### src/rtl/sd_cmd_phy_if.sv
// SD CMD-line PHY bus bundle: command-issue handshake, pin signals and status.
interface sd_cmd_phy_if;
  logic        bit_strobe;
  logic        new_command;
  logic [5:0]  cmd_index;
  logic [31:0] cmd_argument;
  logic        resp_expected;
  logic        CMD_PIN_IN;
  logic        CMD_PIN_OUT;
  logic        io_enable_cmd;
  logic        busy;
  logic        cmd_complete;
  logic [5:0]  resp_index;
  logic [31:0] resp_payload;
  logic        timeout_error;
  logic        crc_error;
  logic        index_error;

  // host side: command issue logic plus the pad model
  modport master (
    output bit_strobe, new_command, cmd_index, cmd_argument, resp_expected, CMD_PIN_IN,
    input  CMD_PIN_OUT, io_enable_cmd, busy, cmd_complete, resp_index, resp_payload,
           timeout_error, crc_error, index_error
  );

  // PHY side
  modport slave (
    input  bit_strobe, new_command, cmd_index, cmd_argument, resp_expected, CMD_PIN_IN,
    output CMD_PIN_OUT, io_enable_cmd, busy, cmd_complete, resp_index, resp_payload,
           timeout_error, crc_error, index_error
  );
endinterface

### src/rtl/sd_cmd_phy.sv
// SD command-line PHY: shifts out a 48-bit command frame with CRC7, releases
// the line, optionally captures a 48-bit response and reports status.
module sd_cmd_phy #(
  parameter int RESP_TIMEOUT = 64
) (
  input  logic         clk_host,
  input  logic         reset_host,
  sd_cmd_phy_if.slave  bus
);

  localparam int TW = (RESP_TIMEOUT > 1) ? $clog2(RESP_TIMEOUT) : 1;
  localparam logic [TW-1:0] TO_LAST = TW'(RESP_TIMEOUT - 1);

  typedef enum logic [2:0] {IDLE, SEND, WAIT_RESP, RECV, CHECK, DONE} state_t;

  state_t        state, state_d;
  logic [47:0]   frame, frame_d;     // current TX bit always sits in [47]
  logic [47:0]   rx, rx_d;
  logic [5:0]    bit_cnt, bit_cnt_d;
  logic [TW-1:0] to_cnt, to_cnt_d;
  logic [5:0]    idx_q, idx_d;
  logic          resp_exp_q, resp_exp_d;
  logic          pin_q, pin_d;
  logic          oe_q, oe_d;
  logic          busy_q, busy_d;
  logic          done_q, done_d;
  logic [5:0]    resp_index_q, resp_index_d;
  logic [31:0]   resp_payload_q, resp_payload_d;
  logic          to_err_q, to_err_d;
  logic          crc_err_q, crc_err_d;
  logic          idx_err_q, idx_err_d;
  logic [6:0]    tx_crc, rx_crc;

  // Serial CRC7 (x^7 + x^3 + 1), MSB first, zero init.
  function automatic logic [6:0] crc7_calc(input logic [39:0] d);
    logic [6:0] c;
    logic       fb;
    c = '0;
    for (int i = 39; i >= 0; i--) begin
      fb = d[i] ^ c[6];
      c  = {c[5:0], 1'b0};
      if (fb) c = c ^ 7'h09;
    end
    return c;
  endfunction

  assign tx_crc = crc7_calc({2'b01, bus.cmd_index, bus.cmd_argument});
  assign rx_crc = crc7_calc(rx[47:8]);

  // Next-state and next-output logic; every output is registered below.
  always_comb begin
    state_d        = state;
    frame_d        = frame;
    rx_d           = rx;
    bit_cnt_d      = bit_cnt;
    to_cnt_d       = to_cnt;
    idx_d          = idx_q;
    resp_exp_d     = resp_exp_q;
    pin_d          = pin_q;
    oe_d           = oe_q;
    busy_d         = busy_q;
    done_d         = 1'b0;
    resp_index_d   = resp_index_q;
    resp_payload_d = resp_payload_q;
    to_err_d       = to_err_q;
    crc_err_d      = crc_err_q;
    idx_err_d      = idx_err_q;
    case (state)
      IDLE: begin
        if (bus.new_command) begin
          frame_d        = {2'b01, bus.cmd_index, bus.cmd_argument, tx_crc, 1'b1};
          idx_d          = bus.cmd_index;
          resp_exp_d     = bus.resp_expected;
          resp_index_d   = '0;
          resp_payload_d = '0;
          to_err_d       = 1'b0;
          crc_err_d      = 1'b0;
          idx_err_d      = 1'b0;
          bit_cnt_d      = '0;
          busy_d         = 1'b1;
          oe_d           = 1'b1;
          pin_d          = 1'b0;
          state_d        = SEND;
        end
      end
      SEND: begin
        if (bus.bit_strobe) begin
          if (bit_cnt == 6'd47) begin
            // end-bit period closed: release the line
            oe_d     = 1'b0;
            pin_d    = 1'b1;
            to_cnt_d = '0;
            if (resp_exp_q) begin
              state_d = WAIT_RESP;
            end else begin
              state_d = DONE;
              done_d  = 1'b1;
            end
          end else begin
            bit_cnt_d = bit_cnt + 6'd1;
            frame_d   = {frame[46:0], 1'b0};
            pin_d     = frame[46];
          end
        end
      end
      WAIT_RESP: begin
        if (bus.bit_strobe) begin
          if (!bus.CMD_PIN_IN) begin
            // start bit lands in rx[47] after the remaining 47 shifts
            rx_d      = '0;
            bit_cnt_d = '0;
            state_d   = RECV;
          end else if (to_cnt == TO_LAST) begin
            to_err_d = 1'b1;
            state_d  = DONE;
            done_d   = 1'b1;
          end else begin
            to_cnt_d = to_cnt + 1'b1;
          end
        end
      end
      RECV: begin
        if (bus.bit_strobe) begin
          rx_d = {rx[46:0], bus.CMD_PIN_IN};
          if (bit_cnt == 6'd46) state_d = CHECK;
          else                  bit_cnt_d = bit_cnt + 6'd1;
        end
      end
      CHECK: begin
        crc_err_d      = rx[46] | (rx_crc != rx[7:1]) | ~rx[0];
        idx_err_d      = (rx[45:40] != idx_q);
        resp_index_d   = rx[45:40];
        resp_payload_d = rx[39:8];
        state_d        = DONE;
        done_d         = 1'b1;
      end
      DONE: begin
        busy_d  = 1'b0;
        state_d = IDLE;
      end
      default: state_d = IDLE;
    endcase
  end

  // State and output registers with synchronous reset.
  always_ff @(posedge clk_host) begin
    if (reset_host) begin
      state          <= IDLE;
      frame          <= '0;
      rx             <= '0;
      bit_cnt        <= '0;
      to_cnt         <= '0;
      idx_q          <= '0;
      resp_exp_q     <= 1'b0;
      pin_q          <= 1'b1;
      oe_q           <= 1'b0;
      busy_q         <= 1'b0;
      done_q         <= 1'b0;
      resp_index_q   <= '0;
      resp_payload_q <= '0;
      to_err_q       <= 1'b0;
      crc_err_q      <= 1'b0;
      idx_err_q      <= 1'b0;
    end else begin
      state          <= state_d;
      frame          <= frame_d;
      rx             <= rx_d;
      bit_cnt        <= bit_cnt_d;
      to_cnt         <= to_cnt_d;
      idx_q          <= idx_d;
      resp_exp_q     <= resp_exp_d;
      pin_q          <= pin_d;
      oe_q           <= oe_d;
      busy_q         <= busy_d;
      done_q         <= done_d;
      resp_index_q   <= resp_index_d;
      resp_payload_q <= resp_payload_d;
      to_err_q       <= to_err_d;
      crc_err_q      <= crc_err_d;
      idx_err_q      <= idx_err_d;
    end
  end

  assign bus.CMD_PIN_OUT   = pin_q;
  assign bus.io_enable_cmd = oe_q;
  assign bus.busy          = busy_q;
  assign bus.cmd_complete  = done_q;
  assign bus.resp_index    = resp_index_q;
  assign bus.resp_payload  = resp_payload_q;
  assign bus.timeout_error = to_err_q;
  assign bus.crc_error     = crc_err_q;
  assign bus.index_error   = idx_err_q;

endmodule

### src/flat_wrapper.sv
// flat-port wrapper written by rule: the top's interface ports become plain ports
module sd_cmd_phy_flat 
#(
  parameter int RESP_TIMEOUT = 64
)
  (clk_host, reset_host, bus_bit_strobe, bus_new_command, bus_cmd_index, bus_cmd_argument, bus_resp_expected, bus_CMD_PIN_IN, bus_CMD_PIN_OUT, bus_io_enable_cmd, bus_busy, bus_cmd_complete, bus_resp_index, bus_resp_payload, bus_timeout_error, bus_crc_error, bus_index_error);
  sd_cmd_phy_if bus_i ();
  input  logic clk_host;
  input  logic reset_host;
  input wire logic [$bits(bus_i.bit_strobe)-1:0] bus_bit_strobe;
  input wire logic [$bits(bus_i.new_command)-1:0] bus_new_command;
  input wire logic [$bits(bus_i.cmd_index)-1:0] bus_cmd_index;
  input wire logic [$bits(bus_i.cmd_argument)-1:0] bus_cmd_argument;
  input wire logic [$bits(bus_i.resp_expected)-1:0] bus_resp_expected;
  input wire logic [$bits(bus_i.CMD_PIN_IN)-1:0] bus_CMD_PIN_IN;
  output wire logic [$bits(bus_i.CMD_PIN_OUT)-1:0] bus_CMD_PIN_OUT;
  output wire logic [$bits(bus_i.io_enable_cmd)-1:0] bus_io_enable_cmd;
  output wire logic [$bits(bus_i.busy)-1:0] bus_busy;
  output wire logic [$bits(bus_i.cmd_complete)-1:0] bus_cmd_complete;
  output wire logic [$bits(bus_i.resp_index)-1:0] bus_resp_index;
  output wire logic [$bits(bus_i.resp_payload)-1:0] bus_resp_payload;
  output wire logic [$bits(bus_i.timeout_error)-1:0] bus_timeout_error;
  output wire logic [$bits(bus_i.crc_error)-1:0] bus_crc_error;
  output wire logic [$bits(bus_i.index_error)-1:0] bus_index_error;
  assign bus_i.bit_strobe = bus_bit_strobe;
  assign bus_i.new_command = bus_new_command;
  assign bus_i.cmd_index = bus_cmd_index;
  assign bus_i.cmd_argument = bus_cmd_argument;
  assign bus_i.resp_expected = bus_resp_expected;
  assign bus_i.CMD_PIN_IN = bus_CMD_PIN_IN;
  assign bus_CMD_PIN_OUT = bus_i.CMD_PIN_OUT;
  assign bus_io_enable_cmd = bus_i.io_enable_cmd;
  assign bus_busy = bus_i.busy;
  assign bus_cmd_complete = bus_i.cmd_complete;
  assign bus_resp_index = bus_i.resp_index;
  assign bus_resp_payload = bus_i.resp_payload;
  assign bus_timeout_error = bus_i.timeout_error;
  assign bus_crc_error = bus_i.crc_error;
  assign bus_index_error = bus_i.index_error;
  sd_cmd_phy #(.RESP_TIMEOUT(RESP_TIMEOUT)) u_core (.clk_host(clk_host), .reset_host(reset_host), .bus(bus_i));
endmodule
### config.mk
export PLATFORM = ihp-sg13g2
export DESIGN_NAME = sd_cmd_phy_flat
export DESIGN_NICKNAME = d
export VERILOG_FILES = /design/src/rtl/sd_cmd_phy_if.sv /design/src/rtl/sd_cmd_phy.sv /design/src/flat_wrapper.sv
export SDC_FILE = /design/constraint.sdc
export NUM_CORES = 1
export LEC_CHECK = 0
export BUFFER_PORTS_ARGS = -buffer_cell sg13g2_buf_2
export CAP_MARGIN = 5
export CELL_PAD_IN_SITES_DETAIL_PLACEMENT = 1
export CELL_PAD_IN_SITES_GLOBAL_PLACEMENT = 1
export CORE_ASPECT_RATIO = 0.75
export CORE_UTILIZATION = 52
export DETAILED_ROUTE_END_ITERATION = 16
export PLACE_DENSITY_LB_ADDON = 0.05
export SYNTH_ARGS = -nofsm -noshare
export SYNTH_HDL_FRONTEND = slang
export SYNTH_SLANG_ARGS = --single-unit
### constraint.sdc
create_clock -name clk_host -period 4.2 [get_ports clk_host]
set_input_delay 1.05 -clock clk_host [delete_from_list [all_inputs] [get_ports clk_host]]
set_output_delay 1.05 -clock clk_host [all_outputs]
set_load 0.02 [all_outputs]
### ihp-sg13g2_excerpts/config.mk
# Excerpt of ihp-sg13g2/config.mk
# A value set with ?= is a default, which the design's own settings replace.
export DONT_USE_CELLS += \
sg13g2_lgcp_1 \
sg13g2_sighold \
sg13g2_slgcp_1 \
sg13g2_dfrbp_2
export IO_PLACER_V ?= Metal2
export IO_PLACER_H ?= Metal3
export MIN_ROUTING_LAYER    ?= Metal2
export MAX_ROUTING_LAYER    ?= Metal5
### ihp-sg13g2_excerpts/tech.lef
# Excerpt of ihp-sg13g2/lef/sg13g2_tech.lef
LAYER Metal1
  TYPE ROUTING ;
  DIRECTION HORIZONTAL ;
  PITCH 0.42 ;
  WIDTH 0.16 ;
END Metal1
LAYER Metal2
  TYPE ROUTING ;
  DIRECTION VERTICAL ;
  PITCH 0.48 ;
  WIDTH 0.20 ;
END Metal2
LAYER Metal3
  TYPE ROUTING ;
  DIRECTION HORIZONTAL ;
  PITCH 0.42 ;
  WIDTH 0.20 ;
END Metal3
LAYER Metal4
  TYPE ROUTING ;
  DIRECTION VERTICAL ;
  PITCH 0.48 ;
  WIDTH 0.20 ;
END Metal4
LAYER Metal5
  TYPE ROUTING ;
  DIRECTION HORIZONTAL ;
  PITCH 0.42 ;
  WIDTH 0.20 ;
END Metal5
# Excerpt of ihp-sg13g2/lef/sg13g2_stdcell.lef
SITE CoreSite
  CLASS CORE ;
  SIZE 0.48 BY 3.78 ;
END CoreSite
### ihp-sg13g2_excerpts/setRC.tcl
# Excerpt of ihp-sg13g2/setRC.tcl
# Resistance in kohm and capacitance in pF, per um of wire. Final timing uses extracted values instead.
set_layer_rc -layer Metal2 -resistance 2.53519E-03 -capacitance 1.69121E-04
set_layer_rc -layer Metal3 -resistance 1.54329E-03 -capacitance 1.82832E-04
set_layer_rc -layer Metal4 -resistance 6.31424E-04 -capacitance 1.66454E-04
set_layer_rc -layer Metal5 -resistance 6.84051E-04 -capacitance 8.57431E-05
set_wire_rc -signal -resistance 2.07259E-03 -capacitance 1.73072E-04
set_wire_rc -clock -resistance 2.48603E-03 -capacitance 1.44812E-04
### ihp-sg13g2_excerpts/cells.lib
/* An excerpt, not the whole library; the values are those that the flow read. It holds, for a
   selection of cell families, the type with the most instances after synthesis (run 1). It also
   covers part of the worst setup path after layout (run 1). Delay tables are given for some arcs of
   that path. Where several tables fit an arc's edges, the slowest sets its delay; tables that set
   no delay on this path are left out. The other tables are samples, cut to their first index
   points. Everything else is left out. */
/* ihp-sg13g2/lib/sg13g2_stdcell_typ_1p20V_25C.lib */
library (sg13g2_stdcell_typ_1p20V_25C) {
  delay_model : table_lookup;
  capacitive_load_unit (1,pf);
  leakage_power_unit : "1pW";
  time_unit : "1ns";
  voltage_unit : "1V";
  nom_temperature : 25;
  nom_voltage : 1.2;
  operating_conditions (sg13g2_stdcell_typ_1p20V_25C) {
    process : 1;
    temperature : 25;
    voltage : 1.2;
  }
  lu_table_template (TIMING_DELAY_7x7ds1) {
    variable_1 : input_net_transition;
    variable_2 : total_output_net_capacitance;
  }
  power_lut_template (passive_POWER_7x1ds1) {
    variable_1 : input_transition_time;
  }
  cell (sg13g2_a221oi_1) {
    area : 14.5152;
    pin (Y) {
      direction : "output";
      function : "!((A1*A2)+(B1*B2)+C1)";
      max_capacitance : 0.3;
      timing () {
        related_pin : "B1";
        timing_sense : negative_unate;
        timing_type : combinational;
        when : "(A1 * !A2 * B2 * !C1)";
        cell_rise (TIMING_DELAY_7x7ds1) {
          index_1 ("0.0186, 0.0966, 0.174, 0.3294, 0.6408, 1.263, 2.5074");
          index_2 ("0.001, 0.0234, 0.039, 0.0648, 0.108, 0.18, 0.3");
          values ( \
            "0.0954356, 0.296232, 0.433787, 0.660945, 1.04095, 1.67418, 2.72955", \
            "0.122105, 0.32595, 0.464102, 0.691878, 1.0722, 1.70558, 2.76193", \
            "0.141586, 0.351917, 0.490416, 0.718543, 1.0994, 1.73289, 2.78956", \
            "0.169938, 0.40228, 0.54362, 0.772564, 1.15366, 1.78748, 2.84372", \
            "0.207464, 0.48954, 0.64349, 0.881386, 1.26593, 1.90095, 2.95675", \
            "0.254606, 0.618826, 0.801697, 1.06937, 1.4767, 2.12261, 3.17955", \
            "0.323366, 0.80188, 1.03714, 1.36095, 1.83484, 2.5348, 3.6255" \
          );
        }
      }
    }
    pin (A1) {
      direction : "input";
      capacitance : 0.00296655;
    }
    pin (A2) {
      direction : "input";
      capacitance : 0.00300247;
    }
    pin (B1) {
      direction : "input";
      capacitance : 0.00292453;
    }
    pin (B2) {
      direction : "input";
      capacitance : 0.00302059;
    }
    pin (C1) {
      direction : "input";
      capacitance : 0.0028559;
    }
  }
  cell (sg13g2_buf_2) {
    area : 9.072;
    pin (X) {
      direction : "output";
      function : "A";
      max_capacitance : 0.6;
      timing () {
        related_pin : "A";
        timing_sense : positive_unate;
        timing_type : combinational;
        cell_rise (TIMING_DELAY_7x7ds1) {
          index_1 ("0.0186, 0.0966, 0.174, 0.3294, 0.6408, 1.263, 2.5074");
          index_2 ("0.001, 0.0468, 0.078, 0.1296, 0.216, 0.36, 0.6");
          values ( \
            "0.0560683, 0.126202, 0.169967, 0.241918, 0.362315, 0.562233, 0.895548", \
            "0.0935084, 0.164723, 0.20844, 0.280341, 0.400506, 0.601202, 0.934418", \
            "0.117733, 0.190429, 0.234213, 0.306203, 0.42641, 0.626761, 0.960431", \
            "0.152792, 0.229717, 0.272788, 0.344359, 0.46425, 0.664215, 0.997503", \
            "0.200937, 0.287749, 0.330368, 0.401223, 0.520785, 0.719891, 1.05289", \
            "0.26609, 0.368462, 0.411913, 0.48229, 0.601108, 0.800279, 1.13212", \
            "0.354724, 0.48041, 0.528316, 0.600564, 0.719995, 0.917843, 1.24889" \
          );
        }
      }
    }
    pin (A) {
      direction : "input";
      capacitance : 0.00261926;
    }
  }
  cell (sg13g2_dfrbpq_1) {
    area : 48.9888;
    cell_leakage_power : 510.516;
    pin (Q) {
      direction : "output";
      function : "IQ";
      max_capacitance : 0.3;
    }
    pin (CLK) {
      direction : "input";
      capacitance : 0.00276968;
      internal_power () {
        rise_power (passive_POWER_7x1ds1) {
          index_1 ("0.0186, 0.0966");
          values ( \
            "0.0110468, 0.0106605" \
          );
        }
      }
    }
    pin (D) {
      direction : "input";
      capacitance : 0.00141962;
    }
    pin (RESET_B) {
      direction : "input";
      capacitance : 0.00508666;
    }
    ff (IQ,IQN) {
      clear : "RESET_B'";
      clocked_on : "CLK";
      next_state : "D";
    }
  }
  cell (sg13g2_nand2_1) {
    area : 7.2576;
    cell_leakage_power : 81.2456;
    pin (Y) {
      direction : "output";
      function : "!(A*B)";
      max_capacitance : 0.3;
    }
    pin (A) {
      direction : "input";
      capacitance : 0.00288593;
    }
    pin (B) {
      direction : "input";
      capacitance : 0.00297812;
    }
  }
  cell (sg13g2_nor2_1) {
    area : 7.2576;
    cell_leakage_power : 82.9235;
    pin (Y) {
      direction : "output";
      function : "!(A+B)";
      max_capacitance : 0.3;
    }
    pin (A) {
      direction : "input";
      capacitance : 0.00304068;
    }
    pin (B) {
      direction : "input";
      capacitance : 0.00291906;
    }
  }
  cell (sg13g2_xnor2_1) {
    area : 14.5152;
    cell_leakage_power : 194.767;
    pin (Y) {
      direction : "output";
      function : "!(A^B)";
      max_capacitance : 0.3;
    }
    pin (A) {
      direction : "input";
      capacitance : 0.00562179;
    }
    pin (B) {
      direction : "input";
      capacitance : 0.00508831;
    }
  }
  cell (sg13g2_xor2_1) {
    area : 14.5152;
    pin (X) {
      direction : "output";
      function : "(A^B)";
      max_capacitance : 0.3;
      timing () {
        related_pin : "B";
        timing_sense : positive_unate;
        timing_type : combinational;
        when : "!A";
        cell_rise (TIMING_DELAY_7x7ds1) {
          index_1 ("0.0186, 0.0966, 0.174, 0.3294, 0.6408, 1.263, 2.5074");
          index_2 ("0.001, 0.0234, 0.039, 0.0648, 0.108, 0.18, 0.3");
          values ( \
            "0.0748588, 0.203347, 0.292217, 0.440351, 0.688996, 1.10486, 1.79748", \
            "0.106176, 0.236836, 0.326459, 0.474968, 0.723575, 1.1395, 1.83238", \
            "0.127468, 0.258204, 0.347816, 0.496313, 0.745252, 1.16054, 1.85355", \
            "0.158904, 0.289961, 0.379787, 0.528071, 0.776976, 1.1926, 1.8856", \
            "0.203132, 0.33678, 0.426962, 0.574869, 0.823816, 1.23898, 1.93141", \
            "0.26273, 0.40308, 0.493507, 0.641577, 0.890709, 1.30495, 1.99694", \
            "0.338786, 0.497061, 0.586137, 0.734581, 0.983348, 1.39776, 2.08997" \
          );
        }
      }
    }
    pin (A) {
      direction : "input";
      capacitance : 0.00574527;
    }
    pin (B) {
      direction : "input";
      capacitance : 0.00513561;
    }
  }
}
# ---- Use of the excerpt's cells after synthesis (run 1)
# cell_type count area_um2
set synth_cells_by_type {}
lappend synth_cells_by_type {dfrbpq_1 162 7936.2}
lappend synth_cells_by_type {nor2_1 153 1110.4}
lappend synth_cells_by_type {xnor2_1 134 1945.0}
lappend synth_cells_by_type {nand2_1 106 769.3}
lappend synth_cells_by_type {xor2_1 26 377.4}
lappend synth_cells_by_type {a221oi_1 7 101.6}
lappend synth_cells_by_type {buf_2 6 54.4}
lappend synth_cells_by_type {{other types (23)} 375 3578.1}
lappend synth_cells_by_type {total 969 15872.5}

# ---- Cell delays on the worst setup path of the routed design (run 1)
# Extracted parasitics: loads include the wires, and delays are computed at the effective capacitance, not at the whole load.
dict set report layout_path_start {
  kind {input to register}
  port_arrival_ns 1.0500
}
# cell_type pins edges input_wire_delay_ns input_transition_ns fanout load_cap_pF cell_delay_ns
set layout_path_arcs {}
lappend layout_path_arcs {buf_2 {A -> X} {rise -> rise} 0.0000 0.0001 4 0.0239 0.0819}
lappend layout_path_arcs {xnor2_1 {A -> Y} {rise -> rise} 0.0003 0.0576 1 0.0057 0.1027}
lappend layout_path_arcs {xnor2_1 {B -> Y} {rise -> rise} 0.0000 0.0804 2 0.0177 0.1732}
lappend layout_path_arcs {xnor2_1 {B -> Y} {rise -> rise} 0.0003 0.1735 1 0.0101 0.1566}
lappend layout_path_arcs {xnor2_1 {B -> Y} {rise -> rise} 0.0001 0.1286 2 0.0139 0.1674}
lappend layout_path_arcs {xor2_1 {B -> X} {rise -> rise} 0.0002 0.1500 2 0.0152 0.2038}
lappend layout_path_arcs {xor2_1 {B -> X} {rise -> rise} 0.0001 0.1498 2 0.0130 0.1907}
lappend layout_path_arcs {xnor2_1 {A -> Y} {rise -> rise} 0.0001 0.1318 1 0.0074 0.1333}
lappend layout_path_arcs {xnor2_1 {B -> Y} {rise -> rise} 0.0001 0.0964 2 0.0141 0.1575}
lappend layout_path_arcs {xor2_1 {B -> X} {rise -> fall} 0.0002 0.1489 1 0.0050 0.1024}
lappend layout_path_arcs {a221oi_1 {B1 -> Y} {fall -> rise} 0.0000 0.0702 1 0.0026 0.1279}
dict set report layout_capture {
  arrival_time_ns 2.6490
  t_required_ns 4.4193
  slack_ns 1.7703
}

==> impl_metrics.toml, run 1 <==
[synthesis]
seq_area_frac_synth = 0.500
yosysUniqueCellTypes = 30
post_synthesis_register_bit_count = 162
synth_compound_area_frac = 0.138
synth.cell_area_um2 = 15900
combinational_family_with_the_most_area_after_synthesis = "simple AND/OR/NAND/NOR gates"
proportion_of_synthesized_area_in_mux_cells = 0.00114
simple_gate_area_share_of_the_yosys_netlist = 0.167
postSynthAreaPerCell_um2 = 16.4
synth.yosys.warnings = 1
parity_gate_share_of_the_synthesized_area_counting_xor_and_xnor_cells = 0.146
post_synth_inst_count = 969

[floorplan]
start_util = 0.535
core.rowCount = 39
floorplan.core_area_um2 = 29600
floorplan.tapcells = 0
die_height_um = 186
floorplan.die_area_um2 = 44100
die_x_um = 237
top_level_pins = 89

[global_routing]
gr-usage-all-layers = 0.103
first_global_vias = 7922
grt_antenna_before_repair = 0
pin_count_of_the_biggest_net_entering_global_routing = 17
grt_first_pass_wirelength_mm = 53.2
global_route.overflow_total = 0

[run]
timing.max_cap.violations = 0

[timing]
timing.final.hold_violations = 0
setup_violations = 0
setup_repair_after_global_routing_missed_its_margin = "false"
finClkSkew_ps = 6.89
setup-tns-final_ps = 0
max_slew.worst_pin.slew_ps = 451
layout_setup_ws_ps = 1770
slew_violations = 0
fmax_mhz = 412
fanout_violations = 1
fin_crit_sh = 0.579
fin_crit_ps = 2430
timing.slew.headroom = 0.820

[critical_path]
crit_path_max_fanout = 4
critPathLaunchType = "input port"
worstPathRequired_ps = 4420
critPathKind = "in -> reg"
critPathCaptureType = "flop"
crit_family = "XOR/XNOR gates"
cp_num_buf_inv = 1
delay_contributed_by_the_slowest_stage_of_the_critical_path_ps = 200
timing.critical_path.mode_cell = "sg13g2_xnor2_1"
critPathArrivalTime_ps = 2650
path_cells = "buf_2, xnor2_1, xnor2_1, xnor2_1, xnor2_1, xor2_1, xor2_1, xnor2_1, xnor2_1, xor2_1, a221oi_1"
slowest_stage = "sg13g2_xor2_1"

[power]
leakage_component_of_the_power_nw = 625
vdd.ir_drop.worst_uv = 5760
powerDensity_nw_per_um2 = 233

[route]
drt_iter0_drc = 350
drt_wl_total_mm = 33.7
drc = 0
dr_total_vias = 7225
drt-vias-per-instance = 5.70
post_drt_wl_per_cell_um = 26.5
final_antenna_net_count = 0
drt_pre_antenna_iters = 4

[cts]
cts-buffers-inserted = 49
cts_hold_buf = 0
tritoncts = "built"
cts_post_setup_buffers_inserted = 0
post_cts_resized = 0
clkSinkCount = 162
clk_path_buf_depth = 3
worstSkewPairLatency_ps = 370
count_of_h_tree_levels_built_during_cts = 5
root_buffer = "sg13g2_buf_8"
clkTransAtPathRegs_ps = 30

[place]
dpl_cell_area_um2 = 17700
io_buffers = 88
dp_hpwl_mm = 25.7
preCtsSetupSlack_ps = 1440
globalplace.congestion = 0.504

[final_layout]
filler_cell_count = 1938
layout-drive-gt1-share = 0.109
nets = 1312
final_cell_area_um2 = 19200
syn2layout_area_growth_pct = 21.2
antennaDiodeCount = 0
finish.utilization = 0.649

[min_path]
hold_crit_class = "reg -> reg"

[status]
result_of_the_run = "finished with violations"
failed_checks = "fanout limit"
through the flow:
stage | power [mW] | hold WS (ps) | instances
after global placement | 2.83 | 281 | 1217
after global routing | 4.65 | 316 | 1268
after CTS | 4.49 | 294 | 1268
after floorplan | 2.69 | 266 | 1130
final | 4.48 | 294 | 1268
after detailed placement | 2.85 | 286 | 1217
cell usage in the layout (no fill, tap or decap):
master,instances
sg13g2_a21o_1,7
sg13g2_a21oi_1,60
sg13g2_a221oi_1,7
sg13g2_a22oi_1,92
sg13g2_and2_1,6
sg13g2_and3_1,3
sg13g2_buf_1,81
sg13g2_buf_16,16
sg13g2_buf_2,88
sg13g2_buf_8,33
sg13g2_dfrbpq_1,162
sg13g2_inv_1,10
sg13g2_mux2_1,1
sg13g2_nand2_1,106
sg13g2_nand2b_1,7
sg13g2_nand3_1,33
sg13g2_nand3b_1,6
sg13g2_nand4_1,3
sg13g2_nor2_1,153
sg13g2_nor2_2,1
sg13g2_nor2b_1,3
sg13g2_nor3_1,11
sg13g2_nor4_1,3
sg13g2_o21ai_1,50
sg13g2_or2_1,2
sg13g2_or3_1,2
sg13g2_tiehi,162
sg13g2_xnor2_1,134
sg13g2_xor2_1,26
kinds of logic (layout without fill, tap and decap cells):
group | after synthesis | count (layout)
and+or+nand+nor | 339 | 339
other | 1 | 162
buffers and inverters | 90 | 228
DFF | 162 | 162
xor gates and xnor gates | 160 | 160
AOI/OAI and AO/OA | 216 | 216
muxes | 1 | 1
per-layer routing:
layer | routed length, um | track usage | share of wire | vias up
Metal1 | - | - | - | 3848
Metal2 | 18000 | 0.247 | 0.54 | 3308
Metal3 | 15400 | 0.172 | 0.46 | 67
Metal4 | 269 | 0 | 0.0080 | 2
Metal5 | 12 | 0 | 0.00036 | -
layout make-up:
cell class	instances	area [um2]	share of cell area
Sequential cell	162	7940	0.412
Multi-Input combinational cell	716	7190	0.374
Clock buffer	49	1500	0.0782
Timing Repair Buffer	169	1390	0.0720
Tie cell	162	1180	0.0611
Inverter	8	43.5	0.00226
Clock inverter	2	10.9	0.000566
worst reg2reg max path: cells and delay by family (launching register included):
family,cells,stage delay [ps]
flops,1,300
xor+xnor,6,1140
compound gates,3,380
simple gates,1,130
flip-flops by register name, summed over array words and instances, names as in the netlist, 3 cells and up:
name	count
u_core.frame	47
u_core.bit_cnt	6
u_core.to_cnt	6
u_core.rx	48
u_core.bus.resp_index	6
u_core.bus.resp_payload	32
u_core.idx_q	6
u_core.state	3
cell usage after synthesis:
| library cell | n | area (um2) |
|---|---|---|
| sg13g2_buf_2 | 6 | 54.4 |
| sg13g2_buf_4 | 1 | 14.5 |
| sg13g2_a21oi_1 | 60 | 544 |
| sg13g2_mux2_1 | 1 | 18.1 |
| sg13g2_nand2b_1 | 7 | 63.5 |
| sg13g2_or2_1 | 2 | 18.1 |
| sg13g2_a22oi_1 | 92 | 998 |
| sg13g2_dfrbpq_1 | 162 | 7940 |
| sg13g2_nor4_1 | 3 | 32.7 |
| sg13g2_and3_1 | 3 | 38.1 |
| sg13g2_nand3b_1 | 6 | 76.2 |
| sg13g2_buf_1 | 71 | 515 |
| sg13g2_nor2_2 | 1 | 10.9 |
| sg13g2_nand2_1 | 106 | 769 |
| sg13g2_tiehi | 1 | 7.26 |
| sg13g2_nand4_1 | 3 | 32.7 |
| sg13g2_nor2_1 | 153 | 1110 |
| sg13g2_buf_16 | 1 | 45.4 |
| sg13g2_buf_8 | 3 | 70.8 |
| sg13g2_nand3_1 | 33 | 299 |
| sg13g2_nor2b_1 | 3 | 27.2 |
| sg13g2_xor2_1 | 26 | 377 |
| sg13g2_a221oi_1 | 7 | 102 |
| sg13g2_nor3_1 | 11 | 99.8 |
| sg13g2_o21ai_1 | 50 | 454 |
| sg13g2_a21o_1 | 7 | 88.9 |
| sg13g2_or3_1 | 2 | 25.4 |
| sg13g2_inv_1 | 8 | 43.5 |
| sg13g2_xnor2_1 | 134 | 1950 |
| sg13g2_and2_1 | 6 | 54.4 |
worst paths after layout:
kind / to / slack (ps) / cells past startpoint / from
setup / recovery: u_core.frame[4] / 1770 / 11 / bus_cmd_index[3]
hold / removal: u_core.frame[1] / 290 / 2 / u_core.frame[1]
hold reg to reg: u_core.frame[1] / 290 / 2 / u_core.frame[1]
setup reg to reg: u_core.bus.crc_error / 2100 / 10 / u_core.rx[45]
report_power, final:
group	internal (mW)	switching, mW
Clock	1.13	0.510
Sequential	2.21	0.0328
Combinational	0.244	0.360
Note: power is estimated with default switching activity, not from simulation.
==> run 2, diff against run 1 <==
CORE_UTILIZATION = 43   (was 52)
clock period = 2.22 ns   (was 4.2 ns; I/O delays follow)
==> run 2 against run 1 <==
Compared with the run above: the flow still finishes with violations (fanout limit); clock-buffer cell count did not move; sequential share of layout area down 0.53 points; hold slack improved by 1.8 ps; clock power is 91% higher.
==> impl_metrics.toml, run 2 (synthesis gave the netlist of run 1 again) <==
[min_path]
hold_crit_class = "reg -> reg"

[place]
globalplace.congestion = 0.510
io_buffers = 88
dp_hpwl_mm = 26.9

[timing]
setup_violations = 0
finClkSkew_ps = 9.21
slew_violations = 0
fmax_mhz = 507
setup_repair_after_global_routing_missed_its_margin = "false"
fin_crit_sh = 0.889
max_slew.worst_pin.slew_ps = 485
timing.final.hold_violations = 0
timing.slew.headroom = 0.807
setup-tns-final_ps = 0
fin_crit_ps = 1970
fanout_violations = 1

[route]
drt-vias-per-instance = 5.53
post_drt_wl_per_cell_um = 26.1
drt_pre_antenna_iters = 4
wl_metal2_mm = 17.0
final_antenna_net_count = 0
drc = 0
metal4_length_um = 103
drt_wl_total_mm = 33.8
dr_wl_metal3_mm = 16.6
dr_total_vias = 7165
drt_iter0_drc = 277
highest_routed_metal_layer = "Metal5"

[cts]
worstSkewPairLatency_ps = 370
cts-buffers-inserted = 49
clk_path_buf_depth = 3
post_cts_resized = 0
tritoncts = "built"
cts_post_setup_buffers_inserted = 0
clkTransAtPathRegs_ps = 30
count_of_h_tree_levels_built_during_cts = 5
clkSinkCount = 162
root_buffer = "sg13g2_buf_8"
cts_hold_buf = 0

[global_routing]
grt_antenna_before_repair = 0
global_route.overflow_total = 0
grt_first_pass_wirelength_mm = 53.6
gr-usage-all-layers = 0.0889
first_global_vias = 8061
pin_count_of_the_biggest_net_entering_global_routing = 17

[critical_path]
critPathArrivalTime_ps = 2200
crit_family = "XOR/XNOR gates"
worstPathRequired_ps = 2450
critPathLaunchType = "flop"
crit_path_max_fanout = 5
cp_num_buf_inv = 0
critPathKind = "reg -> reg"
setup.reg_to_reg.worst_slack_ps = 250
slowest_stage = "sg13g2_dfrbpq_1"
timing.critical_path.mode_cell = "sg13g2_xnor2_1"
critPathCaptureType = "flop"
delay_contributed_by_the_slowest_stage_of_the_critical_path_ps = 300
path_cells = "xnor2_1, xnor2_1, xnor2_1, xnor2_1, xnor2_1, xnor2_1, and2_1, a221oi_1, a21oi_1, a221oi_1"

[final_layout]
antennaDiodeCount = 0
most-common-layout-cells = "sg13g2_dfrbpq_1 (162), sg13g2_tiehi (162), sg13g2_nor2_1 (153)"
largest_reg_flops = 48
syn2layout_area_growth_pct = 22.8
layout-drive-gt1-share = 0.114
top_register = "u_core.rx"
nets = 1340
filler_cell_count = 2432

[floorplan]
start_util = 0.441
floorplan.die_area_um2 = 51700
die_x_um = 257
floorplan.core_area_um2 = 36000
core.rowCount = 43
die_height_um = 201
floorplan.tapcells = 0
top_level_pins = 89

[status]
failed_checks = "fanout limit"
result_of_the_run = "finished with violations"

[power]
vdd.ir_drop.worst_uv = 5440
post-layout-total-power_mw = 8.51
leakage_component_of_the_power_nw = 1020
powerDensity_nw_per_um2 = 437

[run]
timing.max_cap.violations = 0
## run 2: cell types whose count changed in the layout (fill, tap and decap cells not counted)
cell,change
sg13g2_buf_1,+18
sg13g2_buf_2,+6
sg13g2_buf_4,+3
sg13g2_buf_8,+1
## run 2: worst paths after layout
| check | cells after the start | end | from |
|---|---|---|---|
| worst max-delay path | 10 | u_core.bus.crc_error | u_core.rx[41] |
| worst min-delay path | 2 | u_core.frame[7] | u_core.frame[7] |
| worst max register to register | 10 | u_core.bus.crc_error | u_core.rx[41] |
| worst min register to register | 2 | u_core.frame[7] | u_core.frame[7] |
## run 2: worst register-to-register path: stages, from the launching register on
cell and delay (ps):
sg13g2_dfrbpq_1 300, sg13g2_xnor2_1 230, sg13g2_xnor2_1 150, sg13g2_xnor2_1 160
sg13g2_xnor2_1 230, sg13g2_xnor2_1 150, sg13g2_xnor2_1 130, sg13g2_and2_1 110
sg13g2_a221oi_1 160, sg13g2_a21oi_1 80, sg13g2_a221oi_1 140
## run 2: where the power goes
| group | internal, mW | switching, mW |
|---|---|---|
| clock | 2.14 | 0.989 |
| sequential | 4.17 | 0.0602 |
| combinational | 0.482 | 0.668 |
## run 2: layer usage
layer / track usage / vias up
Metal1: - / 3895
Metal2: 0.199 / 3250
Metal3: 0.160 / 18
Metal4: 0 / 2
Metal5: 0 / -
## run 2: per-stage QoR
stage               utilization  area [um2]  instances  hold slack, ps  setup WS (ps)
floorplan                     -       17000       1130             266            274
finish                    0.542       19500       1296             295            247
global route              0.542       19500       1296             314           71.1
CTS                       0.542       19500       1296             298            212
detailed placement        0.500       18000       1245             290          -61.8
global placement          0.500       18000       1245             284           39.3
## run 2: area by class of cell
class	count	area, um2	area share
clock buffer	49	1500	0.0771
clock inverter	2	10.9	0.000558
inverter	8	43.5	0.00223
multi-input combinational	716	7190	0.369
sequential	162	7940	0.407
tie	162	1180	0.0603
timing repair buffer	197	1640	0.0840
==> run 3, diff against run 2 <==
CORE_MARGIN = 20   (was default)
CORE_UTILIZATION = 40   (was 43)
==> run 3 against run 2 <==
Compared with the run above: the flow still finishes with violations (fanout limit); hold slack better by 6.6 ps; critical endpoint unchanged; clock-buffer cell count is the same; combinational power about the same; critical path type unchanged; core utilization is 3.1 points lower.
==> impl_metrics.toml, run 3 (synthesis gave the netlist of run 1 again) <==
[timing]
timing.final.hold_violations = 0
setup_repair_after_global_routing_missed_its_margin = "false"
fin_crit_sh = 0.896
max_slew.worst_pin.slew_ps = 401
fanout_violations = 1
fin_crit_ps = 1990
finClkSkew_ps = 8.31
slew_violations = 0
fmax_mhz = 503
setup-tns-final_ps = 0
fin_worst_hold_slack_ps = 302
setup_violations = 0
timing.slew.headroom = 0.840

[final_layout]
syn2layout_area_growth_pct = 22.9
largest_reg_flops = 48
layout-drive-gt1-share = 0.116
most-common-layout-cells = "sg13g2_dfrbpq_1 (162), sg13g2_tiehi (162), sg13g2_nor2_1 (153)"
top_register = "u_core.rx"
nets = 1343
antennaDiodeCount = 0
filler_cell_count = 2588

[global_routing]
top_usage_layer = "Metal2"
global_route.overflow_total = 0
grt_first_pass_wirelength_mm = 54.0
global_route.usage.metal2 = 0.175
grt_antenna_before_repair = 0
first_global_vias = 8046
grtUsagemetal4 = 0
pin_count_of_the_biggest_net_entering_global_routing = 17
grt_use_metal3 = 0.148
gr-usage-all-layers = 0.0802

[cts]
cts-buffers-inserted = 49
post_cts_resized = 0
cts_hold_buf = 0
cts_post_setup_buffers_inserted = 0
root_buffer = "sg13g2_buf_8"
worstSkewPairLatency_ps = 380
tritoncts = "built"
clkTransAtPathRegs_ps = 30
count_of_h_tree_levels_built_during_cts = 5
clkSinkCount = 162
clk_path_buf_depth = 3

[route]
drt_wl_total_mm = 34.2
final_antenna_net_count = 0
drt-vias-per-instance = 5.50
dr_total_vias = 7147
drt_iter0_drc = 184
post_drt_wl_per_cell_um = 26.3
drt_pre_antenna_iters = 4
drc = 0

[floorplan]
floorplan.die_area_um2 = 57400
top_level_pins = 89
floorplan.tapcells = 0
die_height_um = 213
floorplan.core_area_um2 = 38200
start_util = 0.416
die_x_um = 270
core.rowCount = 44

[run]
timing.max_cap.violations = 0

[critical_path]
crit_path_max_fanout = 6
critPathArrivalTime_ps = 2230
critPathKind = "reg -> reg"
critPathCaptureType = "flop"
critPathLaunchType = "flop"
worstPathRequired_ps = 2460

[power]
vdd.ir_drop.worst_uv = 11600
leakage_component_of_the_power_nw = 1150
powerDensity_nw_per_um2 = 437

[min_path]
hold_crit_class = "reg -> reg"

[place]
globalplace.congestion = 0.502
dp_hpwl_mm = 26.9
io_buffers = 88

[status]
failed_checks = "fanout limit"
result_of_the_run = "finished with violations"
## run 3: cell count changes in the layout (fill, tap and decap cells not counted), sizes merged
cell / previous run / this run
buf: 246 / 249
## run 3: through the flow
| stage | setup slack, ps | instances | power, mW | area (um2) | utilization |
|---|---|---|---|---|---|
| after floorplan | 274 | 1130 | 5.10 | 17000 | - |
| after global placement | 29.3 | 1248 | 5.39 | 18000 | 0.471 |
| after detailed placement | -35.6 | 1248 | 5.40 | 18000 | 0.471 |
| after CTS | 223 | 1299 | 8.57 | 19500 | 0.511 |
| after global routing | 85.1 | 1299 | 8.86 | 19500 | 0.511 |
| final | 231 | 1299 | 8.52 | 19500 | 0.511 |
## run 3: worst max-delay path: stages, from the launching register on
cell,delay (ps)
sg13g2_dfrbpq_1,310
sg13g2_xnor2_1,260
sg13g2_xnor2_1,150
sg13g2_xnor2_1,220
sg13g2_xnor2_1,140
sg13g2_xnor2_1,130
sg13g2_xnor2_1,120
sg13g2_xnor2_1,120
sg13g2_or3_1,160
sg13g2_a221oi_1,160
sg13g2_a221oi_1,100
## run 3: area by class of cell
class | count | area (um2) | area share
Timing Repair Buffer | 200 | 1650 | 0.0844
Multi-Input combinational cell | 716 | 7190 | 0.369
Sequential cell | 162 | 7940 | 0.407
Inverter | 8 | 43.5 | 0.00223
Tie cell | 162 | 1180 | 0.0603
Clock inverter | 2 | 10.9 | 0.000558
Clock buffer | 49 | 1500 | 0.0771
## run 3: worst paths after layout
kind                                from                           to  slack [ps]  depth (start not counted)
max                        u_core.rx[41]         u_core.bus.crc_error         230                         10
min reg2reg  u_core.bus.resp_payload[18]  u_core.bus.resp_payload[18]         300                          2
min          u_core.bus.resp_payload[18]  u_core.bus.resp_payload[18]         300                          2
max reg2reg                u_core.rx[41]         u_core.bus.crc_error         230                         10
## run 3: power breakdown
group / switching [mW] / internal, mW
Combinational: 0.659 / 0.480
Sequential: 0.0598 / 4.17
Clock: 1.00 / 2.14
## run 3: per-layer routing
| layer | vias to the layer above | wire [um] | share of wire |
|---|---|---|---|
| Metal3 | 34 | 17300 | 0.51 |
| Metal2 | 3209 | 16700 | 0.49 |
| Metal5 | - | 0 | 0 |
| Metal1 | 3904 | - | - |
| Metal4 | 0 | 168 | 0.0049 |
